===== config.mk =====
export PLATFORM = ihp-sg13g2
export DESIGN_NAME = tohost_monitor
export DESIGN_NICKNAME = d
export VERILOG_FILES = /design/src/rtl/tohost_pkg.sv /design/src/rtl/tohost_fifo.sv /design/src/rtl/tohost_monitor.sv
export SDC_FILE = /design/constraint.sdc
export NUM_CORES = 1
export LEC_CHECK = 0
export BUFFER_PORTS_ARGS = -buffer_cell sg13g2_buf_4
export CORE_MARGIN = 22
export CORE_UTILIZATION = 35
export DETAILED_ROUTE_END_ITERATION = 10
export PLACE_DENSITY = 0.56
export SLEW_MARGIN = 20
export SYNTH_ARGS = -nofsm -noshare
export SYNTH_HDL_FRONTEND = slang
export SYNTH_SLANG_ARGS = --single-unit
export TNS_END_PERCENT = 20

===== constraint.sdc =====
create_clock -name CLK -period 3.8 [get_ports CLK]
set_input_delay 0.19 -clock CLK [delete_from_list [all_inputs] [get_ports CLK]]
set_output_delay 0.19 -clock CLK [all_outputs]
set_load 0.1 [all_outputs]

===== src/rtl/tohost_pkg.sv =====
// Shared types and decode helper for the tohost monitor.
package tohost_pkg;

    typedef enum logic {
        RUN  = 1'b0,
        DONE = 1'b1
    } state_e;

    typedef enum logic [1:0] {
        EXIT = 2'd0,
        CHAR = 2'd1,
        NOP  = 2'd2
    } kind_e;

    localparam int EXIT_BIT = 0;
    localparam int CHAR_LSB = 1;
    localparam int CHAR_MSB = 8;

    // Callers zero-extend their XLEN-wide word to 64 bits.
    function automatic kind_e decode_kind(input logic [63:0] d);
        if (d[EXIT_BIT]) begin
            return EXIT;
        end else if (d == 64'd0) begin
            return NOP;
        end else begin
            return CHAR;
        end
    endfunction

endpackage


===== src/rtl/tohost_fifo.sv =====
// Byte-wide synchronous FIFO for console characters.
// Pointers carry one extra wrap bit so full and empty are distinguishable.
module tohost_fifo #(
    parameter int DEPTH = 8
) (
    input  logic       CLK,
    input  logic       RSTn,
    input  logic       push,
    input  logic [7:0] din,
    output logic       full,
    input  logic       pop,
    output logic [7:0] dout,
    output logic       empty
);
    import tohost_pkg::*;

    localparam int AW = $clog2(DEPTH);

    logic [AW:0] wr_ptr_q, wr_ptr_d;
    logic [AW:0] rd_ptr_q, rd_ptr_d;
    logic [7:0]  mem_q [DEPTH];
    logic        do_push;
    logic        do_pop;

    assign empty = (wr_ptr_q == rd_ptr_q);
    assign full  = (wr_ptr_q[AW] != rd_ptr_q[AW]) &&
                   (wr_ptr_q[AW-1:0] == rd_ptr_q[AW-1:0]);
    assign dout  = mem_q[rd_ptr_q[AW-1:0]];

    // A full FIFO refuses the push even if a pop frees a slot this cycle.
    assign do_push = push & ~full;
    assign do_pop  = pop & ~empty;

    always_comb begin
        wr_ptr_d = wr_ptr_q;
        rd_ptr_d = rd_ptr_q;
        if (do_push) wr_ptr_d = wr_ptr_q + 1'b1;
        if (do_pop)  rd_ptr_d = rd_ptr_q + 1'b1;
    end

    always_ff @(posedge CLK or negedge RSTn) begin
        if (!RSTn) begin
            wr_ptr_q <= '0;
            rd_ptr_q <= '0;
            for (int i = 0; i < DEPTH; i++) mem_q[i] <= 8'h00;
        end else begin
            wr_ptr_q <= wr_ptr_d;
            rd_ptr_q <= rd_ptr_d;
            if (do_push) mem_q[wr_ptr_q[AW-1:0]] <= din;
        end
    end

endmodule


===== src/rtl/tohost_monitor.sv =====
// Multi-channel tohost target: exit/console decode, console FIFO, watchdog.
// Define TOHOST_SIM_EN to print status/console text and end the simulation.
//
//   state | meaning
//   RUN   | accepting writes, cycle counter running, watchdog armed
//   DONE  | status frozen, all writes accepted and discarded, console drains
module tohost_monitor #(
    parameter int XLEN      = 32,
    parameter int NCH       = 2,
    parameter int CON_DEPTH = 8,
    parameter int TIMEOUT   = 1000000,
    parameter int CNT_W     = 32,
    localparam int CH_W     = (NCH > 1) ? $clog2(NCH) : 1
) (
    input  logic                CLK,
    input  logic                RSTn,
    input  logic [NCH-1:0]      ch_valid,
    output logic [NCH-1:0]      ch_ready,
    input  logic [NCH*XLEN-1:0] ch_data,
    output logic                con_valid,
    input  logic                con_ready,
    output logic [7:0]          con_data,
    output logic                done,
    output logic                pass,
    output logic                timeout,
    output logic [XLEN-2:0]     exit_code,
    output logic [CH_W-1:0]     exit_ch,
    output logic [CNT_W-1:0]    cycle_count
);
    import tohost_pkg::*;

    localparam bit             WD_EN   = (TIMEOUT > 0);
    localparam logic [CNT_W-1:0] WD_LAST = WD_EN ? CNT_W'(TIMEOUT - 1) : '0;

    state_e           state_q, state_d;
    logic             done_q, done_d;
    logic             pass_q, pass_d;
    logic             timeout_q, timeout_d;
    logic [XLEN-2:0]  exit_code_q, exit_code_d;
    logic [CH_W-1:0]  exit_ch_q, exit_ch_d;
    logic [CNT_W-1:0] cnt_q, cnt_d;

    logic             cand_vld;
    logic [CH_W-1:0]  cand_idx;
    logic [XLEN-1:0]  cand_data;
    kind_e            cand_kind;
    logic [NCH-1:0]   ready_c;
    logic             accept;
    logic             exit_acc;
    logic             expire;
    logic             fifo_push;
    logic             fifo_full;
    logic             fifo_empty;
    logic             fifo_pop;

    // Scan downward so the lowest-index requester ends up as the candidate.
    always_comb begin
        cand_vld  = 1'b0;
        cand_idx  = '0;
        cand_data = '0;
        for (int i = NCH - 1; i >= 0; i--) begin
            if (ch_valid[i]) begin
                cand_vld  = 1'b1;
                cand_idx  = CH_W'(i);
                cand_data = ch_data[i*XLEN +: XLEN];
            end
        end
    end

    assign cand_kind = decode_kind(64'(cand_data));

    always_comb begin
        ready_c = '0;
        if (state_q == DONE) begin
            ready_c = '1;
        end else if (cand_vld) begin
            ready_c[cand_idx] = (cand_kind == CHAR) ? ~fifo_full : 1'b1;
        end
    end

    assign accept    = (state_q == RUN) && cand_vld && ready_c[cand_idx];
    assign exit_acc  = accept && (cand_kind == EXIT);
    assign fifo_push = accept && (cand_kind == CHAR);
    assign expire    = WD_EN && (state_q == RUN) && (cnt_q == WD_LAST) && !exit_acc;

    always_comb begin
        state_d     = state_q;
        done_d      = done_q;
        pass_d      = pass_q;
        timeout_d   = timeout_q;
        exit_code_d = exit_code_q;
        exit_ch_d   = exit_ch_q;
        cnt_d       = cnt_q;
        if (state_q == RUN) begin
            cnt_d = (&cnt_q) ? cnt_q : cnt_q + 1'b1;
            if (exit_acc) begin
                state_d     = DONE;
                done_d      = 1'b1;
                pass_d      = (cand_data == XLEN'(1));
                exit_code_d = cand_data[XLEN-1:1];
                exit_ch_d   = cand_idx;
            end else if (expire) begin
                state_d   = DONE;
                done_d    = 1'b1;
                timeout_d = 1'b1;
            end
        end
    end

    always_ff @(posedge CLK or negedge RSTn) begin
        if (!RSTn) begin
            state_q     <= RUN;
            done_q      <= 1'b0;
            pass_q      <= 1'b0;
            timeout_q   <= 1'b0;
            exit_code_q <= '0;
            exit_ch_q   <= '0;
            cnt_q       <= '0;
        end else begin
            state_q     <= state_d;
            done_q      <= done_d;
            pass_q      <= pass_d;
            timeout_q   <= timeout_d;
            exit_code_q <= exit_code_d;
            exit_ch_q   <= exit_ch_d;
            cnt_q       <= cnt_d;
        end
    end

    assign fifo_pop = ~fifo_empty & con_ready;

    tohost_fifo #(
        .DEPTH (CON_DEPTH)
    ) u_fifo (
        .CLK   (CLK),
        .RSTn  (RSTn),
        .push  (fifo_push),
        .din   (cand_data[CHAR_MSB:CHAR_LSB]),
        .full  (fifo_full),
        .pop   (fifo_pop),
        .dout  (con_data),
        .empty (fifo_empty)
    );

    assign ch_ready    = ready_c;
    assign con_valid   = ~fifo_empty;
    assign done        = done_q;
    assign pass        = pass_q;
    assign timeout     = timeout_q;
    assign exit_code   = exit_code_q;
    assign exit_ch     = exit_ch_q;
    assign cycle_count = cnt_q;

`ifdef TOHOST_SIM_EN
    logic done_dly_q;

    always_ff @(posedge CLK or negedge RSTn) begin
        if (!RSTn) begin
            done_dly_q <= 1'b0;
        end else begin
            done_dly_q <= done_q;
            if (done_q && !done_dly_q) begin
                if (timeout_q)
                    $display("[TOHOST] [TIMEOUT] %0d cycles", cnt_q);
                else if (pass_q)
                    $display("[TOHOST] [PASS] ch %0d", exit_ch_q);
                else
                    $display("[TOHOST] [FAIL] ch %0d code %0d", exit_ch_q, exit_code_q);
            end
            if (fifo_pop)
                $write("%c", con_data);
            if (done_q && done_dly_q && fifo_empty)
                $finish;
        end
    end
`endif

endmodule


==> results of run 1 <==
## final cells by class
class / count / area share [%]
clock buffer: 49 / 9.45
multi-input combinational: 366 / 30.8
inverter: 10 / 0.342
timing repair buffer: 204 / 16.0
sequential: 140 / 43.1
clock inverter: 12 / 0.410
## through the flow
stage | setup WS (ps) | hold WS, ps
floorplan | 2120 | 266
global placement | 1520 | 279
detailed placement | 1440 | 283
CTS | 1490 | 13.0
global route | 1270 | 25.3
finish | 1530 | 46.6
## kinds of logic (layout without fill, tap and decap cells)
group           after synthesis  count (layout)  synth area share [%]
compound gates               70              70                  5.98
xor+xnor                     36              36                  4.26
buf+inv                      57             275                  4.21
flops                       140             140                  55.9
mux                         100             100                  17.4
simple gates                160             160                  12.3
## metal layers
| metal | GRT usage [%] | up-vias | part of all wire (%) |
|---|---|---|---|
| Metal5 | 0 | - | 0.64 |
| Metal4 | 0.179 | 6 | 1.5 |
| Metal3 | 12.9 | 77 | 51 |
| Metal2 | 15.6 | 2419 | 47 |
| Metal1 | - | 2595 | - |
## synthesized netlist by cell type, drive strengths merged
library cell,instances,area share [%]
and4,6,0.71
nor2,39,2.3
mux2,84,12
a22oi,25,2.2
dfrbpq,140,56
a21o,12,1.2
nor2b,4,0.30
nor4,23,2.1
inv,10,0.44
or2,3,0.22
mux4,16,5.0
a21oi,27,2.0
or3,1,0.10
nor3,11,0.99
xor2,10,1.2
buf,47,3.8
xnor2,26,3.1
nand3b,2,0.21
o21ai,4,0.30
a221oi,2,0.24
nand3,19,1.4
nand4,7,0.62
and2,13,0.96
or4,4,0.49
and3,4,0.41
nand2,21,1.2
nand2b,3,0.22
## path summary, 6_finish.rpt
| path | slack, ps | to | cells past startpoint | start |
|---|---|---|---|---|
| min | 50 | exit_code[9]$_DFFE_PN0P_ | 3 | ch_data[42] |
| max reg2reg | 1530 | u_fifo.mem_q[23]$_DFFE_PN0P_ | 7 | u_fifo.rd_ptr_q[0]$_DFFE_PN0P_ |
| min in group asynchronous | 240 | u_fifo.wr_ptr_q[0]$_DFFE_PN0P_ | 2 | RSTn |
| max in group asynchronous | 2680 | cycle_count[10]$_DFFE_PN0P_ | 5 | RSTn |
| min reg2reg | 280 | u_fifo.wr_ptr_q[3]$_DFFE_PN0P_ | 1 | u_fifo.wr_ptr_q[3]$_DFFE_PN0P_ |
| max | 1530 | u_fifo.mem_q[23]$_DFFE_PN0P_ | 7 | u_fifo.rd_ptr_q[0]$_DFFE_PN0P_ |
## registers in the layout, summed over array words and instances (netlist names)
signal and count:
u_fifo.wr_ptr_q 4, timeout 1, u_fifo.rd_ptr_q 4, exit_code 31
pass 1, exit_ch 1, u_fifo.mem_q 64, done 1
cycle_count 32, state_q 1
## worst max-delay path, delay by kind of cell, from the launching register on
family	cells	cell delay (ps)
flops	1	300
simple gates	3	970
compound gates	1	190
buf+inv	1	170
xor+xnor	1	200
mux	1	310
## power groups by stage
stage / sequential [mW] / combinational, mW / clock (mW)
after floorplan: 2.22 / 0.481 / 0
after global placement: 2.17 / 0.738 / 0
after detailed placement: 2.17 / 0.743 / 0
after CTS: 2.15 / 0.743 / 1.82
after global routing: 2.16 / 0.775 / 1.88
final: 2.15 / 0.736 / 1.79
==> flow_summary.yaml, run 1 <==
power_and_ir_drop:
  p_leak_nw: 1310
  clockPowerShare_pct: 38.3
  vdd.ir_drop.worst_uv: 2420
  power.density_cell_area_mw_per_mm2: 294
  power_frac_seq_pct: 46.0
  cell_internal_pwr_mw: 3.71
  switchingPower_uw: 975
  report.power.total_mw: 4.68
  share_comb_of_total_power_pct: 15.7
  p_sw_share_pct: 20.8
cells_and_area:
  final_layout_fill_cell_count: 1929
  mostFrequentLayoutCells: "146 x sg13g2_buf_4, 140 x sg13g2_dfrbpq_1, 84 x sg13g2_mux2_1"
  multi_input_area_mm2: 0.00490
  insertedDiodeCount: 0
  utilization_pct: 45.9
  seqCellArea_mm2: 0.00686
  finish.net_count: 840
  layout-drive-gt1-share_pct: 25.6
  area_of_all_placed_cells_without_fillers_mm2: 0.0159
  mostFrequentLayoutCell: "sg13g2_buf_4"
  layoutNonFillerInstCount: 781
  synthToLayoutAreaGrowth_pct: 29.7
yosys:
  seq_area_frac_synth_pct: 55.9
  avgSynthCellArea_um2: 21.8
  synth.lib_cells_used.distinct: 33
  synthesis.area_mm2: 0.0123
  synth.net_count: 632
  synthesized_netlist_cell_count: 563
  ys_warn_count: 1
  yosys_register_bits: 140
timing:
  timing.slew.headroom_pct: 62.6
  final-hold-violation-count: 0
  finClkSkew_ps: 9.08
  fanout_violations: 1
  timing.final.crit_share_pct: 59.8
  fmax_mhz: 440
  grt_setup_unrepaired: "false"
  final-setup-viol-count: 0
  final.setup.tns_ps: 0
  final.min_clock_period_ps: 2270
  timing.final.max_slew_violations: 0
  worstMarginPinSlew_ps: 939
clocking:
  ctsHoldBuffers: 0
  cts.htree.levels: 5
  tritoncts: "built"
  total_clock_sinks: 140
  cts_buffers: 49
  cts_buffer_depth: 3
  root_buffer: "sg13g2_buf_8"
  post_cts.repair.setup_buffers: 0
  clk-insertion-delay-late_ps: 370
  cts.repair.resized: 0
  clk_pin_slew_ps: 30
setup_path:
  cpMostUsedCell: "sg13g2_nor4_1"
  timing.critical_path.required_ps: 4040
  crit_path_start_kind: "register"
  timing_worst_setup_path_type: "reg -> reg"
  critPathMaxStageDelay_ps: 730
  critical_path_peak_fanout: 8
  critPathCaptureType: "register"
  highest_delay_cell_along_the_critical_path: "sg13g2_nor4_1"
  critical_path_arrival_ps: 2510
  crit_path_cell_trace: "xor2_1 > nor4_2 > nor4_1 > a221oi_1 > buf_1 > nor4_1 > mux2_1"
drt:
  metal2_wire_length_mm: 13.3
  initialDrtViolationCount: 257
  wl_metal3_mm: 14.4
  finalWirelength_mm: 28.3
  detail_route.vias_per_cell: 6.53
  routed-via-count: 5097
  detail_route.wl_per_cell_um: 36.2
  first_pass_iters: 4
  detailroute.wirelength.metal4_um: 438
  drcViolationCount: 0
  drt.antenna.violating_nets: 0
grt:
  overflow: 0
  grt_util_all_layers_pct: 7.12
  grt_first_pass_wirelength_mm: 42.9
  number_of_antenna_violations_at_the_first_check_in_global_routing: 0
  number_of_global_route_vias_before_repair: 5699
  pin_count_of_the_biggest_net_entering_global_routing: 17
floorplan:
  floorplan.initialDensity_pct: 35.4
  num_rows: 49
  chip_height_um: 231
  dieArea_mm2: 0.0535
  die_width_um: 231
  design.portCount: 147
  core_area_mm2: 0.0347
  well_tap_count: 0
placement:
  io_buffers: 146
  gp_routability_congestion: 0.628
  dp_hpwl_mm: 22.3
  numPlacedInstances: 720
  post_placement_cell_area_mm2: 0.0144
run_status:
  status: "complete, but fails checks"
  failed_checks: "fanout limit"
run:
  cap_violations: 0
hold_path:
  hp-class: "in -> reg"
No activity file was read; power rests on OpenSTA's default activity.
==> inputs of run 2 (changes only) <==
Clock period 3.8 ns to 2.25 ns, I/O delays scaled along.
==> run 2 against run 1 <==
The run still ends with fanout limit unresolved. Via count grew 4.9%. Die area is the same. Combinational power up 77%. Highest routed layer unchanged. Largest power group unchanged. Clock skew fell by 1.5 ps. Total power up 70%.
==> flow_summary.yaml, run 2 (same netlist as run 1, synthesis figures left out) <==
drt:
  finalWirelength_mm: 29.6
  drcViolationCount: 0
  metal2_wire_length_mm: 14.4
  first_pass_iters: 4
  routed-via-count: 5348
  dr_top_layer: "Metal5"
  wl_metal3_mm: 14.6
  initialDrtViolationCount: 222
  detail_route.vias_per_cell: 6.51
  drt.antenna.violating_nets: 0
  detailroute.wirelength.metal4_um: 614
  detail_route.wl_per_cell_um: 36.0
floorplan:
  floorplan.initialDensity_pct: 35.4
  core_area_mm2: 0.0347
  well_tap_count: 0
  design.portCount: 147
  chip_height_um: 231
  dieArea_mm2: 0.0535
  die_width_um: 231
  num_rows: 49
power_and_ir_drop:
  share_comb_of_total_power_pct: 16.3
  power_frac_seq_pct: 45.4
  p_sw_share_pct: 21.1
  cell_internal_pwr_mw: 6.30
  p_leak_nw: 1290
  power.density_cell_area_mw_per_mm2: 483
  clockPowerShare_pct: 38.3
  vdd.ir_drop.worst_uv: 7080
  switchingPower_mw: 1.68
cells_and_area:
  area_of_all_placed_cells_without_fillers_mm2: 0.0165
  layoutNonFillerInstCount: 822
  finish.net_count: 881
  regMostFlops: "u_fifo.mem_q"
  layout-drive-gt1-share_pct: 24.8
  mostFrequentLayoutCells: "146 x sg13g2_buf_4, 140 x sg13g2_dfrbpq_1, 84 x sg13g2_mux2_1"
  max_ffs_per_register: 64
  mostFrequentLayoutCell: "sg13g2_buf_4"
  final_layout_fill_cell_count: 1880
  insertedDiodeCount: 0
  synthToLayoutAreaGrowth_pct: 34.5
clocking:
  post_cts.repair.setup_buffers: 0
  cts_buffer_depth: 3
  total_clock_sinks: 140
  clk_pin_slew_ps: 30
  cts_buffers: 49
  clk-insertion-delay-late_ps: 370
  cts.htree.levels: 5
  root_buffer: "sg13g2_buf_8"
  tritoncts: "built"
setup_path:
  r2r-start: "u_fifo.rd_ptr_q[0]$_DFFE_PN0P_"
  critical_path_arrival_ps: 2110
  timing.critical_path.required_ps: 2500
  timing.rr.end: "u_fifo.mem_q[39]$_DFFE_PN0P_"
  critical_path_peak_fanout: 7
  timing_worst_setup_path_type: "reg -> reg"
  regToRegSetupSlack_ps: 380
  ff2ff_path_depth: 7
  critPathCaptureType: "register"
  crit_path_start_kind: "register"
hold_path:
  endpoint_with_the_worst_hold_slack: "exit_code[28]$_DFFE_PN0P_"
  min_path_cells: 3
  hp-class: "in -> reg"
  hold_path.startpoint: "ch_data[29]"
timing:
  grt_setup_unrepaired: "false"
  fanout_violations: 1
  timing.final.crit_share_pct: 82.9
  finClkSkew_ps: 7.63
  final.setup.tns_ps: 0
  fin_worst_hold_slack_ps: 18.3
  worstMarginPinSlew_ps: 455
  timing.final.max_slew_violations: 0
  timing.slew.headroom_pct: 81.9
  timing.final.ws_setup_ps: 385
  final-hold-violation-count: 0
  final.min_clock_period_ps: 1870
  fmax_mhz: 536
  final-setup-viol-count: 0
placement:
  numPlacedInstances: 731
  post_placement_cell_area_mm2: 0.0145
  io_buffers: 146
  gp_routability_congestion: 0.618
  dp_hpwl_mm: 22.6
  pre_cts_slack_ps: 351
grt:
  pin_count_of_the_biggest_net_entering_global_routing: 17
  number_of_antenna_violations_at_the_first_check_in_global_routing: 0
  number_of_global_route_vias_before_repair: 5881
  grt_util_all_layers_pct: 7.43
  overflow: 0
  grt_first_pass_wirelength_mm: 44.8
run_status:
  failed_checks: "fanout limit"
  status: "complete, but fails checks"
run:
  cap_violations: 0
-- run 2: per-layer routing --
metal	vias to the layer above	track usage, %
Metal1	2676	-
Metal2	2559	17.1
Metal3	106	13.0
Metal4	7	0.0408
Metal5	-	0
-- run 2: what timing repair did --
| item | in CTS | in global routing |
|---|---|---|
| hold buffers | 28 | 2 |
| endpoints found under the hold margin | 18 | 2 |
| gates resized for setup | 0 | 0 |
-- run 2: worst max-delay path, stage by stage, from the launching register on --
cell and delay [ps]:
sg13g2_dfrbpq_1 260, sg13g2_xor2_1 180, sg13g2_nor4_2 100, sg13g2_nor4_1 130, sg13g2_a221oi_1 210, sg13g2_nor3_1 430, sg13g2_buf_2 250, sg13g2_mux2_1 180
-- run 2: layout make-up --
class	instances	area (µm²)	area share (%)
clock buffers	49	1500	9.11
clock inverters	12	65.3	0.395
inverters	10	54.4	0.330
multi-input cells	366	4900	29.7
flip-flops and latches	140	6860	41.5
repair buffers	245	3130	19.0
-- run 2: stage by stage --
step	utilization (%)	total power [mW]
after floorplan	-	4.56
after global routing	47.6	8.21
after CTS	47.5	8.02
after detailed placement	41.7	4.92
final	47.6	7.98
after global placement	41.7	4.92
-- run 2: power by group through the flow --
stage / logic [mW] / clock network, mW / registers, mW
after CTS: 1.31 / 3.08 / 3.63
after global placement: 1.27 / 0 / 3.65
after global routing: 1.37 / 3.21 / 3.64
after floorplan: 0.812 / 0 / 3.75
final: 1.30 / 3.05 / 3.62
after detailed placement: 1.27 / 0 / 3.65
-- run 2: how the worst max path moves through the flow --
stage	start	to	slack, ps	depth (start not counted)
after global placement	ch_valid[0]	u_fifo.mem_q[39]$_DFFE_PN0P_	450	9
after floorplan	cycle_count[0]$_DFFE_PN0P_	cycle_count[22]$_DFFE_PN0P_	570	6
after detailed placement	u_fifo.rd_ptr_q[0]$_DFFE_PN0P_	u_fifo.mem_q[32]$_DFFE_PN0P_	350	7
final	u_fifo.rd_ptr_q[0]$_DFFE_PN0P_	u_fifo.mem_q[39]$_DFFE_PN0P_	380	7
after global routing	u_fifo.rd_ptr_q[0]$_DFFE_PN0P_	u_fifo.mem_q[39]$_DFFE_PN0P_	140	7
after CTS	u_fifo.rd_ptr_q[0]$_DFFE_PN0P_	u_fifo.mem_q[39]$_DFFE_PN0P_	360	7
